$ cat src/rtl/sample_stream_pkg.sv
// Shared types and default widths for the sample stream player.
package sample_stream_pkg;

  localparam int unsigned DEF_DATA_WIDTH = 8;
  localparam int unsigned DEF_DEPTH      = 16;
  localparam int unsigned DEF_GAP_WIDTH  = 8;

  // Playback FSM states.
  typedef enum logic [1:0] {
    IDLE = 2'd0,
    SEND = 2'd1,
    GAP  = 2'd2
  } state_e;

endpackage

$ cat src/rtl/sample_stream_player_ram.sv
// Simple dual-port sample memory: synchronous write, synchronous read-first
// read with enable. The array is not reset; the read data register is.
// Ports:
//   clk, rst           clock, async active-high reset (read register only)
//   wr_en_i/addr/data  write port
//   rd_en_i/rd_addr_i  read request, data on rd_data_o one cycle later
module sample_ram
#(
  parameter int unsigned DATA_WIDTH = 8,
  parameter int unsigned DEPTH      = 16,
  localparam int unsigned ADDR_WIDTH = $clog2(DEPTH)
) (
  input  logic                  clk,
  input  logic                  rst,
  input  logic                  wr_en_i,
  input  logic [ADDR_WIDTH-1:0] wr_addr_i,
  input  logic [DATA_WIDTH-1:0] wr_data_i,
  input  logic                  rd_en_i,
  input  logic [ADDR_WIDTH-1:0] rd_addr_i,
  output logic [DATA_WIDTH-1:0] rd_data_o
);

  logic [DATA_WIDTH-1:0] mem [DEPTH];
  logic [DATA_WIDTH-1:0] rd_data_q;

  // Storage array; a same-address read in this cycle sees the old word.
  always_ff @(posedge clk) begin
    if (wr_en_i) mem[wr_addr_i] <= wr_data_i;
  end

  // Read data register; holds its value while no read is issued.
  always_ff @(posedge clk or posedge rst) begin
    if (rst)          rd_data_q <= '0;
    else if (rd_en_i) rd_data_q <= mem[rd_addr_i];
  end

  assign rd_data_o = rd_data_q;

endmodule

$ cat src/rtl/sample_stream_player.sv
// Memory-backed sample source with programmable inter-sample gap and looping.
// Ports:
//   clk, rst                       clock, async active-high reset
//   wr_en, wr_addr, wr_data        host sample-memory write port
//   start, stop                    playback control pulses
//   length, loop, gap              playback parameters, captured on start
//   out_ready                      downstream accept
//   data_out, data_valid           sample stream output
//   busy, done                     playback status
module sample_stream_player
  import sample_stream_pkg::*;
#(
  parameter int unsigned DATA_WIDTH = DEF_DATA_WIDTH,
  parameter int unsigned DEPTH      = DEF_DEPTH,
  parameter int unsigned GAP_WIDTH  = DEF_GAP_WIDTH,
  localparam int unsigned ADDR_WIDTH = $clog2(DEPTH),
  localparam int unsigned LEN_WIDTH  = ADDR_WIDTH + 1
) (
  input  logic                  clk,
  input  logic                  rst,
  input  logic                  wr_en,
  input  logic [ADDR_WIDTH-1:0] wr_addr,
  input  logic [DATA_WIDTH-1:0] wr_data,
  input  logic                  start,
  input  logic                  stop,
  input  logic [LEN_WIDTH-1:0]  length,
  input  logic                  loop,
  input  logic [GAP_WIDTH-1:0]  gap,
  input  logic                  out_ready,
  output logic [DATA_WIDTH-1:0] data_out,
  output logic                  data_valid,
  output logic                  busy,
  output logic                  done
);

  state_e                state_q, state_d;
  logic [ADDR_WIDTH-1:0] addr_q, addr_d;
  logic [LEN_WIDTH-1:0]  idx_q, idx_d;
  logic [LEN_WIDTH-1:0]  len_q, len_d;
  logic                  loop_q, loop_d;
  logic [GAP_WIDTH-1:0]  gap_q, gap_d;
  logic [GAP_WIDTH-1:0]  gap_cnt_q, gap_cnt_d;
  logic                  valid_q, valid_d;
  logic                  busy_q, busy_d;
  logic                  done_q, done_d;

  logic                  rd_en;
  logic [ADDR_WIDTH-1:0] rd_addr;
  logic                  hs;
  logic                  last;
  logic [ADDR_WIDTH-1:0] nxt_addr;
  logic [LEN_WIDTH-1:0]  nxt_idx;
  logic [LEN_WIDTH-1:0]  len_clamped;

  sample_ram #(
    .DATA_WIDTH (DATA_WIDTH),
    .DEPTH      (DEPTH)
  ) u_ram (
    .clk       (clk),
    .rst       (rst),
    .wr_en_i   (wr_en),
    .wr_addr_i (wr_addr),
    .wr_data_i (wr_data),
    .rd_en_i   (rd_en),
    .rd_addr_i (rd_addr),
    .rd_data_o (data_out)
  );

  assign hs          = valid_q & out_ready;
  assign last        = (idx_q + LEN_WIDTH'(1)) == len_q;
  // Past the last sample the sequence restarts at 0 (only reachable when looping).
  assign nxt_addr    = last ? '0 : addr_q + ADDR_WIDTH'(1);
  assign nxt_idx     = last ? '0 : idx_q + LEN_WIDTH'(1);
  assign len_clamped = (length > LEN_WIDTH'(DEPTH)) ? LEN_WIDTH'(DEPTH) : length;

  // State and counter registers.
  always_ff @(posedge clk or posedge rst) begin
    if (rst) begin
      state_q   <= IDLE;
      addr_q    <= '0;
      idx_q     <= '0;
      len_q     <= '0;
      loop_q    <= 1'b0;
      gap_q     <= '0;
      gap_cnt_q <= '0;
      valid_q   <= 1'b0;
      busy_q    <= 1'b0;
      done_q    <= 1'b0;
    end else begin
      state_q   <= state_d;
      addr_q    <= addr_d;
      idx_q     <= idx_d;
      len_q     <= len_d;
      loop_q    <= loop_d;
      gap_q     <= gap_d;
      gap_cnt_q <= gap_cnt_d;
      valid_q   <= valid_d;
      busy_q    <= busy_d;
      done_q    <= done_d;
    end
  end

  // Next-state, counter and read-request logic.
  always_comb begin
    state_d   = state_q;
    addr_d    = addr_q;
    idx_d     = idx_q;
    len_d     = len_q;
    loop_d    = loop_q;
    gap_d     = gap_q;
    gap_cnt_d = gap_cnt_q;
    valid_d   = valid_q;
    busy_d    = busy_q;
    done_d    = 1'b0;
    rd_en     = 1'b0;
    rd_addr   = addr_q;

    case (state_q)
      IDLE: begin
        // stop takes priority over a simultaneous start
        if (start && !stop) begin
          len_d  = len_clamped;
          loop_d = loop;
          gap_d  = gap;
          addr_d = '0;
          idx_d  = '0;
          if (length == '0) begin
            done_d = 1'b1;
          end else begin
            rd_en   = 1'b1;
            rd_addr = '0;
            valid_d = 1'b1;
            busy_d  = 1'b1;
            state_d = SEND;
          end
        end
      end

      SEND: begin
        if (stop) begin
          valid_d = 1'b0;
          busy_d  = 1'b0;
          state_d = IDLE;
        end else if (hs) begin
          if (last && !loop_q) begin
            valid_d = 1'b0;
            busy_d  = 1'b0;
            done_d  = 1'b1;
            state_d = IDLE;
          end else begin
            addr_d = nxt_addr;
            idx_d  = nxt_idx;
            if (gap_q == '0) begin
              rd_en   = 1'b1;
              rd_addr = nxt_addr;
            end else begin
              valid_d   = 1'b0;
              gap_cnt_d = gap_q;
              state_d   = GAP;
            end
          end
        end
      end

      GAP: begin
        if (stop) begin
          busy_d  = 1'b0;
          state_d = IDLE;
        end else if (gap_cnt_q == GAP_WIDTH'(1)) begin
          // Final gap cycle: fetch so the sample is valid right after.
          rd_en     = 1'b1;
          rd_addr   = addr_q;
          valid_d   = 1'b1;
          gap_cnt_d = '0;
          state_d   = SEND;
        end else begin
          gap_cnt_d = gap_cnt_q - GAP_WIDTH'(1);
        end
      end

      default: begin
        valid_d = 1'b0;
        busy_d  = 1'b0;
        state_d = IDLE;
      end
    endcase
  end

  assign data_valid = valid_q;
  assign busy       = busy_q;
  assign done       = done_q;

endmodule
$ cat config.mk
export PLATFORM = asap7
export DESIGN_NAME = sample_stream_player
export DESIGN_NICKNAME = d
export VERILOG_FILES = /design/src/rtl/sample_stream_pkg.sv /design/src/rtl/sample_stream_player_ram.sv /design/src/rtl/sample_stream_player.sv
export SDC_FILE = /design/constraint.sdc
export NUM_CORES = 1
export LEC_CHECK = 0
export BUFFER_PORTS_ARGS = -buffer_cell BUFx3_ASAP7_75t_R
export CORE_MARGIN = 3
export CORE_UTILIZATION = 24
export CORNER = BC
export CTS_CLUSTER_SIZE = 8
export DETAILED_ROUTE_END_ITERATION = 12
export GPL_TIMING_DRIVEN = 0
export PLACE_DENSITY_LB_ADDON = 0.2
export SYNTH_ARGS = -nofsm -noshare
export SYNTH_HDL_FRONTEND = slang
export SYNTH_SLANG_ARGS = --single-unit
$ cat constraint.sdc
# times in ps, capacitances in fF
create_clock -name clk -period 630 [get_ports clk]
set_clock_uncertainty 20 [all_clocks]
set_input_delay 126 -clock clk [delete_from_list [all_inputs] [get_ports clk]]
set_output_delay 126 -clock clk [all_outputs]
set_load 3 [all_outputs]
======== Yosys cells after proc, flatten, opt, wreduce, memory -nomap -nowiden ========
Memories as Yosys holds them, arrays and structs flattened. A register that Yosys moved wholly into a read port is not among the register bits.
Index checks and enable logic that the tools add are counted.
cells by class
  $add $sub $neg .......................... 3
  multiply operators ...................... 0
  divide/modulo/power cells ............... 0
  magnitude comparators ................... 1
  eq/ne operators ......................... 17
  shifts and indexed selects .............. 0
  muxes and demuxes ....................... 67
  bitwise logic cells ..................... 1
  reductions and logical operators ........ 15
operators with widths
  kind                                                   number
  two-way mux 8 bit                                      6
  two-way mux 4 bit                                      11
  two-way mux 5 bit                                      6
  two-way mux 1 bit                                      27
  != test 2 bit (second input constant)                  9
  two-way mux 2 bit                                      8
  case mux 4 bit (2 select lines)                        2
  case mux 8 bit (2 select lines)                        1
  AND reduction 5 bit                                    3
  AND reduction 6 bit                                    2
  case mux 5 bit (2 select lines)                        1
  != test 3 bit (second input constant)                  3
  case mux 1 bit (3 select lines)                        3
  == test 8 x 1 -> 1 bit (second input constant)         1
  logical NOT 8 bit                                      1
  subtractor 8 x 1 -> 8 bit (second input constant)      1
  case mux 2 bit (3 select lines)                        1
  adder 5 x 1 -> 5 bit (second input constant)           1
  == test 5 bit                                          1
  greater-than comparator 5 bit (second input constant)  1
  logical NOT 5 bit                                      1
  adder 4 x 1 -> 4 bit (second input constant)           1
  != test 4 bit (second input constant)                  1
  nonzero test 2 bit                                     2
  8 further kinds                                        10
storage, ports and cells
  flip-flop bits (word level) ............. 36
  bits in latches ......................... 0
  RAM bits ................................ 128
  bits in read-only memories .............. 0
  input port bits ......................... 32
  output and inout port bits .............. 11
  logic and storage cells ................. 115
  memories kept ........................... 1
memory list
  name       depth  bits a word  read ports  clocked after memory_dff  wr ports  RTL line                        source
  u_ram.mem  16     8            1           1                         1         sample_stream_player_ram.sv:23  logic [DATA_WIDTH-1:0] mem [DEPTH];

======== Logic depth before layout (Yosys ltp) ========
Gate-level depths: netlist of the first run.
  depth after elaboration ................. 8
  gate-level depth with buffers ........... 13
  mapped depth without buffers ............ 9

======== Modules after synthesis ========
From an unflattened synthesis of the first run, not the netlist that was laid out.
unflattened totals
  cells, all modules ...................... 969
  area total of the unflattened synthesis .. 127.940 um2
modules (own cells, without submodules)
  module                times used  cells each  area an instance (um2)  sequential area each (um2)
  sample_ram            1           706         92.248                  40.357
  sample_stream_player  1           263         35.692                  13.647

======== Worst setup path before layout of the first run ========
OpenSTA, ideal clock, no wires.
  path type ............................... input-to-reg
  from .................................... input stop
  to ...................................... register u_ram.rd_data_q[0] (netlist: u_ram.rd_data_o[0]), read port of u_ram.mem
  setup time .............................. 5.7 ps
  data arrival time ....................... 384.5 ps
  data required time ...................... 604.3 ps
  slack ................................... 219.8 ps
  stages .................................. 13
  path buffers ............................ 4
  path through ............................ BUFx2 > INVx2 > AND4x1 > BUFx2 > AND2x2 > OR5x1 > AND3x1 > BUFx4f > BUFx3 > NAND2x1 > AO33x2 > OA21x2 > OR3x1
between the ends
  longest elaborated chain between the ends .. 4
  elaborated cells between the ends (all ways) .. 9
  classes of those cells .................. 7 x mux; 2 x reduce/logical
ends and longest elaborated chain
  item                                                                                RTL line                        source
  from (decl)                                                                         sample_stream_player.sv:25      input logic stop,
  logical NOT 1 bit                                                                   sample_stream_player.sv:121     if (start && !stop) begin
  logical AND 1 bit                                                                   sample_stream_player.sv:121
  two-way mux 1 bit or two-way mux 4 bit (tied branches)                              sample_stream_player.sv:121
  case mux 1 bit (3 select lines) or case mux 4 bit (2 select lines) (tied branches)  sample_stream_player.sv:118     case (state_q)
  to (decl)                                                                           sample_stream_player_ram.sv:24  logic [DATA_WIDTH-1:0] rd_data_q;
Parallel ways exist; a longest one is shown, timed or not.
A chain may end at the register's enable or synchronous reset.

======== Final worst setup path of the first run ========
  from .................................... input stop
  to ...................................... register u_ram.rd_data_q[4] (netlist: u_ram.rd_data_o[4]), read port of u_ram.mem
The elaborated chain is that of the path after synthesis.

==> reports/metrics.yaml, run 1 <==
logic_synthesis:
  yosys-top-cells-area: "DFFHQNx1 (30%), NAND2x1 (16%), DFFASRHQNx1 (13%), OA21x2 (9.0%), AO21x1 (6.0%)"
  ys_seq_area_share_pct: 43.12
  syn-cell-area_um2: 125.2
  yosysMostFrequentCell: "NAND2x1"
  synth_top_area_share_pct: 29.80
  async_reset_ff_share_pct: 25.58
  ys_warn_count: 1
  postSynthCellCount: 938
  synthDistinctLibCells: 38
  synth_seq_cells: 172
  synth_common_cells: "NAND2x1 (223), DFFHQNx1 (128), OA21x2 (111)"
  avgSynthCellArea_um2: 0.1335
  synth_top_area_cell: "DFFHQNx1"
  synth_ff_type: "DFFHQNx1"
cells_and_area:
  stdcell_count: 1219
  n_fill_cell: 2253
  antenna_cells: 0
  final_area_um2: 143.0
  postLayoutCoreUtil_pct: 28.01
  layout-drive-gt1-share_pct: 29.53
  final_nets: 1073
  areaGrowthSynthToFinish_pct: 14.21
clock_network:
  clkTransAtPathRegs_ps: 10
  cts_hold_buffers: 0
  clockBufferDepth: 2
  cts_tree: "done"
  cts_setup_buffers: 0
  cts_htree_levels: 4
  post_cts_resized: 0
  cts_buffers: 17
  cts_root_buffer: "BUFx8"
  cts.sinks: 172
  clk_latency_ps: 63
global_route:
  overflow: 0
  grt_max_degree: 20
  grt_pass1_wl_mm: 4.770
  grtUsageTotal_pct: 4.714
  grt_pass1_vias: 7596
placed_design:
  dp.cells: 1188
  dp_hpwl_mm: 2.380
  place_ws_ps: 177.9
  gp_congestion: 0.5464
  placed_cell_area_um2: 135.8
  port_buffers: 39
setup_path:
  required_ps: 660
  cp_top_family: "simple AND/OR/NAND/NOR gates"
  max_stage_delay_ps: 44
  cpMostUsedCell: "BUFx2"
  ff2ff_path_depth: 10
  path_depth: 12
  regToRegSetupSlack_ps: 256
  cpMaxStageDelayCell: "OR5x1"
  crit_chain: "BUFx2 -> INVx2 -> AND4x1 -> BUFx2 -> AND2x2 -> OR5x1 -> NAND3x2 -> BUFx6f -> NAND2x1 -> AO33x2 -> OA21x2 -> OR3x1"
  worstPathArrival_ps: 431
  cp-start-kind: "input pin"
  path_max_fanout: 10
  worst-path-buf-inv: 4
  crit_type: "in -> reg"
  end_kind: "flip-flop"
floorplanning:
  io_pins: 43
  row_count: 83
  core_area_um2: 510.7
  die_area_um2: 831.9
  fp.dieW_um: 28.84
  die_height_um: 28.84
  start_util_pct: 24.52
min_path:
  whs_path_depth: 1
  min_path_type: "reg -> reg"
status:
  status: "finished, final reports clean"
pwr:
  total_power_mw: 1.903
  peakVddDrop_uv: 2868
  power.leakage_nw: 87.11
  power_density_mw_per_mm2: 13300
sta:
  finalWorstSetupSlack_ps: 229.3
  fin_crit_ps: 400.7
  max_freq_ghz: 2.496
  tightest_slew_ps: 112.3
  whs_ps: 18.14
  timing.final.max_slew_violations: 0
  setup_tns_ps: 0
  timing.final.crit_share_pct: 63.60
  hold_viol_final: 0
  setup_viol: 0
  rsz0062_at_grt: "false"
  maxSlewHeadroom_pct: 64.92
routing:
  avgRoutedWirePerCell_um: 2.683
  firstDrtPassIters: 5
  postRouteAntennaNets: 0
  wirelength_mm: 3.271
  drcViolationCount: 0
  drt_iter0_drc: 212
  num_vias: 8665
  vias_per_cell: 7.108
run:
  maxCapViolations: 0
flip-flops by register name, summed over array words and instances, names as in the netlist:
name and flops:
len_q 5, u_ram.rd_data_o 8, addr_q 4, done 1, gap_cnt_q 8, u_ram.mem 128
gap_q 8, idx_q 5, state_q 2, data_valid 1, loop_q 1, busy 1
report_power, final:
part	leakage [nW]	switching (mW)	internal, mW
sequential	23.8	0.116	0.597
clock	6.81	0.187	0.292
combinational	56.5	0.358	0.352
total	87.1	0.662	1.24
layout by cell type (no fill, tap or decap), drive strengths merged, types with 2 or more instances in the layout:
cell type / n
XNOR2: 5
AO221: 2
AND2: 15
AO33: 32
AO21: 86
INV: 48
OAI21: 7
AO32: 4
OA211: 2
TIEHI: 44
BUF: 131
OAI22: 7
DFFHQN: 128
OR5: 3
NAND2: 223
DFFASRHQN: 44
XOR2: 3
AOI21: 5
AND3: 16
AND5: 4
AND4: 11
OA21: 111
NOR2: 83
OR4: 4
OR3: 24
OR2: 3
layer usage:
layer	track usage (%)	wire (um)	share of wire (%)	vias to the layer above
M4	1.692	223	6.8	42
M2	11.75	1531	47	4941
M5	0.8266	36	1.1	0
M7	0	0	0	-
M3	8.693	1480	45	333
M1	-	-	-	3349
M6	0	0	0	0
kinds of logic after synthesis:
logic type	synth area share, %
AOI/OAI and AO/OA	22.22
DFF	43.12
and+or+nand+nor	27.76
other	0.03492
xor gates and xnor gates	1.048
buffers and inverters	5.809
worst paths after layout:
kind | startpoint | to
min | gap_cnt_q[7]$_DFFE_PP0P_ | gap_cnt_q[7]$_DFFE_PP0P_
min in group asynchronous | rst | u_ram.rd_data_o[6]$_DFFE_PP0P_
max in group asynchronous | rst | len_q[0]$_DFFE_PP0P_
max | stop | u_ram.rd_data_o[4]$_DFFE_PP0P_
min reg2reg | gap_cnt_q[7]$_DFFE_PP0P_ | gap_cnt_q[7]$_DFFE_PP0P_
max reg2reg | idx_q[0]$_DFFE_PP0P_ | u_ram.rd_data_o[4]$_DFFE_PP0P_
cell type report:
| type | instances | area (um^2) | share of cell area, % |
|---|---|---|---|
| repair buffers | 41 | 3.820 | 2.670 |
| flip-flops and latches | 172 | 54.00 | 37.75 |
| well taps | 166 | 4.841 | 3.384 |
| plain buffers | 65 | 5.380 | 3.761 |
| inverters | 43 | 1.895 | 1.325 |
| tie cells | 44 | 1.925 | 1.345 |
| clock buffers | 25 | 6.430 | 4.495 |
| clock inverters | 6 | 0.8311 | 0.5810 |
| multi-input cells | 657 | 63.92 | 44.68 |
Power figures use the tool's default switching activity.
==> inputs of run 2 (changes only) <==
Clock period 630 ps to 340 ps, I/O delays scaled along.
==> run 2 against run 1 <==
  * The flow now finishes with violations (setup timing)
  * Clock power rose by 86%
  * Worst setup slack got worse by 240 ps
  * Design area rose by 3.4%
  * Wire length up 1.8%
  * First-iteration DRC count decreased by 4.7%
  * Worst hold slack worse by 14 ps
  * Highest routed layer unchanged
==> reports/metrics.yaml, run 2 (synthesized netlist as in run 1, its figures left out) <==
sta:
  fin_crit_ps: 346.8
  max_freq_ghz: 2.884
  rsz0062_at_grt: "true"  # was false
  setup_viol: 8  # was 0
  tightest_slew_ps: 108.1  # was 112.3 ps
  timing.final.crit_share_pct: 102.0
  maxSlewHeadroom_pct: 66.23  # was 64.92%
  timing.final.max_slew_violations: 0  # unchanged
  finalWorstSetupSlack_ps: -6.764  # was 229.3 ps
  hold_viol_final: 0  # unchanged
routing:
  drcViolationCount: 0  # unchanged
  avgRoutedWirePerCell_um: 2.663  # was 2.683 um
  num_vias: 8819  # was 8665
  vias_per_cell: 7.050  # was 7.108
  wirelength_mm: 3.331  # was 3.271 mm
  postRouteAntennaNets: 0  # unchanged
  firstDrtPassIters: 4  # was 5
  drt_iter0_drc: 202  # was 212
setup_path:
  crit_type: "reg -> reg"  # was in -> reg
  cpMaxStageDelayCell: "DFFASRHQNx1"  # was OR5x1
  ff2ff_path_depth: 12  # was 10
  r2r_end: "u_ram.rd_data_o[1]$_DFFE_PP0P_"  # was u_ram.rd_data_o[4]$_DFFE_PP0P_
  r2r-start: "idx_q[1]$_DFFE_PP0P_"  # was idx_q[0]$_DFFE_PP0P_
  cp_top_family: "simple AND/OR/NAND/NOR gates"  # unchanged
  end_kind: "flip-flop"  # unchanged
  path_max_fanout: 5  # was 10
  regToRegSetupSlack_ps: -7  # was 256 ps
  required_ps: 374  # was 660 ps
  worst-path-buf-inv: 3  # was 4
  worstPathArrival_ps: 381  # was 431 ps
  max_stage_delay_ps: 46  # was 44 ps
  crit_chain: "BUFx3 -> OR3x1 -> XNOR2x2 -> OR2x2 -> OR5x1 -> NAND3x2 -> BUFx6f -> BUFx12f -> NAND2x1 -> AO33x2 -> OA21x2 -> OR3x1"  # was BUFx2 -> INVx2 -> AND4x1 -> BUFx2 -> AND2x2 -> OR5x1 -> NAND3x2 -> BUFx6f -> NAND2x1 -> AO33x2 -> OA21x2 -> OR3x1
  cpMostUsedCell: "OR3x1"  # was BUFx2
  cp-start-kind: "flip-flop"  # was input pin
floorplanning:
  fp.dieW_um: 28.84  # unchanged
  die_height_um: 28.84  # unchanged
  row_count: 83  # unchanged
  io_pins: 43  # unchanged
  die_area_um2: 831.9  # unchanged
  start_util_pct: 24.52  # unchanged
  core_area_um2: 510.7  # unchanged
pwr:
  peakVddDrop_uv: 6829  # was 2868 uV
  power.leakage_nw: 93.14  # was 87.11 nW
  power_density_mw_per_mm2: 24730  # was 13300 mW/mm^2
  total_power_mw: 3.659  # was 1.903 mW
cells_and_area:
  final_nets: 1104  # was 1073
  final_cell_mix: "NAND2x1 (221), DFFHQNx1 (128), OA21x2 (111)"  # was NAND2x1 (223), DFFHQNx1 (128), OA21x2 (111)
  areaGrowthSynthToFinish_pct: 18.13  # was 14.21%
  postLayoutCoreUtil_pct: 28.97  # was 28.01%
  largest_reg_flops: 128  # unchanged
  layout_commonest_cell: "NAND2x1"  # unchanged
  layout-drive-gt1-share_pct: 32.35  # was 29.53%
  n_fill_cell: 2287  # was 2253
  antenna_cells: 0  # unchanged
  top_register: "u_ram.mem"  # unchanged
status:
  status: "finished with violations"  # was finished, final reports clean
  violations: "setup timing"
clock_network:
  cts_buffers: 17  # unchanged
  cts_tree: "done"  # unchanged
  clkTransAtPathRegs_ps: 13  # was 10 ps
  cts_root_buffer: "BUFx8"  # unchanged
  cts.sinks: 172  # unchanged
  clockBufferDepth: 2  # unchanged
  cts_htree_levels: 4  # unchanged
  clk_latency_ps: 64  # was 63 ps
run:
  maxCapViolations: 0  # unchanged
global_route:
  overflow: 0  # unchanged
  grtUsageTotal_pct: 4.797  # was 4.714%
  grt_pass1_wl_mm: 4.863  # was 4.770 mm
  grt_pass1_vias: 7868  # was 7596
  grt_max_degree: 19  # was 20
min_path:
  min_path_type: "in -> reg"  # was reg -> reg
  min_from: "wr_data[7]"  # was gap_cnt_q[7]$_DFFE_PP0P_
  whs_path_depth: 2  # was 1
  holdPathEnd: "u_ram.mem[11][7]$_DFFE_PP_"  # was gap_cnt_q[7]$_DFFE_PP0P_
placed_design:
  gp_congestion: 0.5639  # was 0.5464
  dp_hpwl_mm: 2.383  # was 2.380 mm
  port_buffers: 39  # unchanged
[run 2: per-layer routing]
| metal | vias to the layer above | track usage [%] | routed length [um] |
|---|---|---|---|
| M7 | - | 0 | 0 |
| M6 | 0 | 0 | 0 |
| M5 | 0 | 0.6983 | 30 |
| M4 | 34 | 1.674 | 217 |
| M3 | 333 | 9.083 | 1535 |
| M2 | 5040 | 11.84 | 1548 |
| M1 | 3412 | - | - |
[run 2: worst register-to-register path: cells and delay by family, from the launching register on]
family / cells / stage delay, ps
compound gates: 2 / 50
flops: 1 / 46
simple gates: 6 / 141
buf+inv: 3 / 59
xor+xnor: 1 / 24
[run 2: metrics by stage]
| stage | hold WS [ps] | cells | instance area, um^2 | worst slack, ps | TNS, ps |
|---|---|---|---|---|---|
| final | 4.097 | 1251 | 147.9 | -6.764 | -38.27 |
| after global routing | 1.680 | 1251 | 147.9 | -15.84 | -116.8 |
| after CTS | 1.211 | 1247 | 147.5 | -6.002 | -38.07 |
| after detailed placement | 18.79 | 1188 | 136.3 | -39.58 | -304.1 |
| after global placement | 17.89 | 1186 | 135.8 | -42.13 | -323.6 |
| after floorplan | 16.63 | 981 | 127.6 | 0.1624 | 0 |
[run 2: where the power goes]
group | internal, mW | switching (mW)
clock | 0.502 | 0.389
sequential | 1.11 | 0.206
combinational | 0.762 | 0.695
total | 2.37 | 1.29
[run 2: timing repair]
| action | 4_1_cts | 5_1_grt |
|---|---|---|
| hold buffers | 8 | 0 |
| pin swaps | 12 | 7 |
| endpoints found under the setup margin | 8 | 8 |
| hold endpoints to repair | 8 | 0 |
| setup buffers | 15 | 4 |
| gates cloned | 4 | 0 |
| gates resized for setup | 22 | 1 |
[run 2: area by class of cell]
cell class / count / area [um^2] / area share [%]
Buffer: 65 / 6.503 / 4.395
Clock buffer: 19 / 5.555 / 3.755
Clock inverter: 13 / 2.274 / 1.537
Inverter: 43 / 1.895 / 1.281
Multi-Input combinational cell: 657 / 64.18 / 43.38
Sequential cell: 172 / 54.00 / 36.50
Tap cell: 166 / 4.841 / 3.272
Tie cell: 44 / 1.925 / 1.301
Timing Repair Buffer: 72 / 6.765 / 4.573
[run 2: worst max-delay path by stage]
stage                                          end  depth (start not counted)            startpoint  slack, ps
floorplan           u_ram.rd_data_o[0]$_DFFE_PP0P_                         13                  stop        0.2
global placement    u_ram.rd_data_o[1]$_DFFE_PP0P_                         12                  stop        -42
detailed placement  u_ram.rd_data_o[7]$_DFFE_PP0P_                         12                  stop        -40
CTS                 u_ram.rd_data_o[5]$_DFFE_PP0P_                         12  idx_q[1]$_DFFE_PP0P_         -6
global route        u_ram.rd_data_o[3]$_DFFE_PP0P_                         12  idx_q[1]$_DFFE_PP0P_        -16
finish              u_ram.rd_data_o[1]$_DFFE_PP0P_                         12  idx_q[1]$_DFFE_PP0P_         -7
==> inputs of run 3 (changes only) <==
Settings changed: CAP_MARGIN set to 20, REMOVE_ABC_BUFFERS set to 1, SKIP_CTS_REPAIR_TIMING set to 1.
==> run 3 against run 2 <==
  * Count of clock-buffer cells in the layout up 3
  * Flip-flop and latch count unchanged
  * Largest cell class unchanged
  * Sequential power about the same
  * The run still ends with setup timing unresolved
  * Clock power up 13%
  * Total power up 0.75%
==> reports/metrics.yaml, run 3 (synthesized netlist as in run 1, its figures left out) <==
status:
  status: "finished with violations"  # unchanged
  violations: "setup timing"  # unchanged
global_route:
  m3_usage_pct: 7.042  # was 9.083%
  m2_usage_pct: 10.93  # was 11.84%
  overflow: 0  # unchanged
  grt_max_degree: 28  # was 19
  grt_pass1_wl_mm: 4.294  # was 4.863 mm
  grt_pass1_vias: 7343  # was 7868
  grtUsageTotal_pct: 4.151  # was 4.797%
  busiest_layer: "M2"  # unchanged
  use_m4_pct: 1.521  # was 1.674%
sta:
  finalWorstSetupSlack_ps: -19.51  # was -6.764 ps
  max_freq_ghz: 2.782  # was 2.884 GHz
  rsz0062_at_grt: "true"  # unchanged
  maxSlewHeadroom_pct: 48.31  # was 66.23%
  tightest_slew_ps: 165.4  # was 108.1 ps
  timing.final.max_slew_violations: 0  # unchanged
  whs_ps: 4.485  # was 4.097 ps
  hold_viol_final: 0  # unchanged
  setup_tns_ps: -133.4  # was -38.27 ps
  setup_viol: 8  # unchanged
  timing.final.crit_share_pct: 105.7  # was 102.0%
  fin_crit_ps: 359.5  # was 346.8 ps
clock_network:
  cts_buffers: 17  # unchanged
  clockBufferDepth: 2  # unchanged
  clk_latency_ps: 61  # was 64 ps
  cts_root_buffer: "BUFx8"  # unchanged
  clkTransAtPathRegs_ps: 11  # was 13 ps
  cts_tree: "done"  # unchanged
  cts_htree_levels: 4  # unchanged
  cts.sinks: 172  # unchanged
setup_path:
  required_ps: 373  # was 374 ps
  cp_top_family: "simple AND/OR/NAND/NOR gates"  # unchanged
  end_kind: "flip-flop"  # unchanged
  worst-path-buf-inv: 2  # was 3
  cpMaxStageDelayCell: "DFFASRHQNx1"  # unchanged
  path_max_fanout: 9  # was 5
  cp-start-kind: "flip-flop"  # unchanged
  crit_type: "reg -> reg"  # unchanged
  crit_chain: "OR4x1 -> XNOR2x1 -> OR2x2 -> OR5x2 -> NAND3x2 -> BUFx16f -> BUFx6f -> NAND2x1 -> AO33x2 -> OA21x2 -> OR3x1"  # was BUFx3 -> OR3x1 -> XNOR2x2 -> OR2x2 -> OR5x1 -> NAND3x2 -> BUFx6f -> BUFx12f -> NAND2x1 -> AO33x2 -> OA21x2 -> OR3x1
  max_stage_delay_ps: 56  # was 46 ps
  worstPathArrival_ps: 393  # was 381 ps
run:
  maxCapViolations: 0  # unchanged
placed_design:
  port_buffers: 42  # was 39
  gp_congestion: 0.5382  # was 0.5639
  dp_hpwl_mm: 1.892  # was 2.383 mm
pwr:
  p_switching_mw: 1.249  # was 1.289 mW
  intPower_mw: 2.438  # was 2.370 mW
  peakVddDrop_uv: 6551  # was 6829 uV
  combPwrFrac_pct: 36.6  # was 39.8%
  power.leakage_nw: 89.95  # was 93.14 nW
  seqPwrFrac_pct: 36.1  # was 35.8%
  power_density_mw_per_mm2: 25380  # was 24730 mW/mm^2
  clockPowerShare_pct: 27.3  # was 24.3%
  switching_share_pct: 33.87  # was 35.24%
routing:
  num_vias: 8324  # was 8819
  vias_per_cell: 6.966  # was 7.050
  firstDrtPassIters: 4  # unchanged
  drcViolationCount: 0  # unchanged
  postRouteAntennaNets: 0  # unchanged
  drt_iter0_drc: 161  # was 202
  wirelength_mm: 2.976  # was 3.331 mm
  avgRoutedWirePerCell_um: 2.490  # was 2.663 um
floorplanning:
  start_util_pct: 24.52  # unchanged
  core_area_um2: 510.7  # unchanged
  die_area_um2: 831.9  # unchanged
  fp.dieW_um: 28.84  # unchanged
  row_count: 83  # unchanged
  io_pins: 43  # unchanged
  die_height_um: 28.84  # unchanged
cells_and_area:
  areaGrowthSynthToFinish_pct: 15.98  # was 18.13%
  antenna_cells: 0  # unchanged
  layout-drive-gt1-share_pct: 29.25  # was 32.35%
  top_register: "u_ram.mem"  # unchanged
  n_fill_cell: 2242  # was 2287
  largest_reg_flops: 128  # unchanged
  final_nets: 1048  # was 1104
  layout_commonest_cell: "NAND2x1"  # unchanged
  final_cell_mix: "NAND2x1 (217), DFFHQNx1 (128), OA21x2 (111)"  # was NAND2x1 (221), DFFHQNx1 (128), OA21x2 (111)
min_path:
  min_path_type: "in -> reg"  # unchanged
run 3: worst paths after layout:
kind                                     startpoint                        endpoint  slack [ps]  cells after the start
max                            idx_q[2]$_DFFE_PP0P_  u_ram.rd_data_o[3]$_DFFE_PP0P_         -20                     11
min                                       length[4]            len_q[2]$_DFFE_PP0P_           4                      3
max reg2reg                    idx_q[2]$_DFFE_PP0P_  u_ram.rd_data_o[3]$_DFFE_PP0P_         -20                     11
min reg2reg                gap_cnt_q[7]$_DFFE_PP0P_        gap_cnt_q[7]$_DFFE_PP0P_          18                      1
max in group asynchronous                       rst           addr_q[3]$_DFFE_PP0P_         227                      3
min in group asynchronous                       rst            gap_q[6]$_DFFE_PP0P_           6                      2
run 3: final cells by class:
| type | count | area [um^2] | area share [%] |
|---|---|---|---|
| Multi-Input combinational cell | 658 | 64.57 | 44.45 |
| Inverter | 43 | 1.910 | 1.315 |
| Sequential cell | 172 | 54.00 | 37.18 |
| Timing Repair Buffer | 80 | 8.879 | 6.113 |
| Clock inverter | 10 | 2.158 | 1.485 |
| Clock buffer | 22 | 6.969 | 4.798 |
| Tap cell | 166 | 4.841 | 3.332 |
| Tie cell | 44 | 1.925 | 1.325 |
run 3: through the flow:
stage	setup slack, ps	cells	util [%]	cell area [um^2]	power, mW
global placement	-239.3	1124	25.51	130.3	2.626
floorplan	-143.3	916	-	121.7	2.394
CTS	-82.60	1162	27.65	141.2	3.608
detailed placement	-86.24	1130	25.86	132.1	2.600
finish	-19.51	1195	28.44	145.3	3.686
global route	-28.83	1195	28.44	145.3	3.812
run 3: power groups by stage:
stage | registers [mW] | clock network (mW) | logic (mW)
global route | 1.35 | 1.05 | 1.42
finish | 1.33 | 1.01 | 1.35
detailed placement | 1.35 | 0 | 1.25
CTS | 1.33 | 1.02 | 1.25
floorplan | 1.33 | 0 | 1.07
global placement | 1.35 | 0 | 1.27
run 3: layer usage:
metal	wire length, um	share of wire, %	vias to the layer above
M1	-	-	3300
M2	1501	50	4728
M3	1230	41	271
M4	196	6.6	25
M5	48	1.6	0
M6	0	0	0
M7	0	0	-
run 3: worst register-to-register path, stage by stage (launching register included):
cell	delay, ps
DFFASRHQNx1	56
OR4x1	40
XNOR2x1	23
OR2x2	20
OR5x2	45
NAND3x2	24
BUFx16f	20
BUFx6f	15
NAND2x1	14
AO33x2	34
OA21x2	21
OR3x1	21
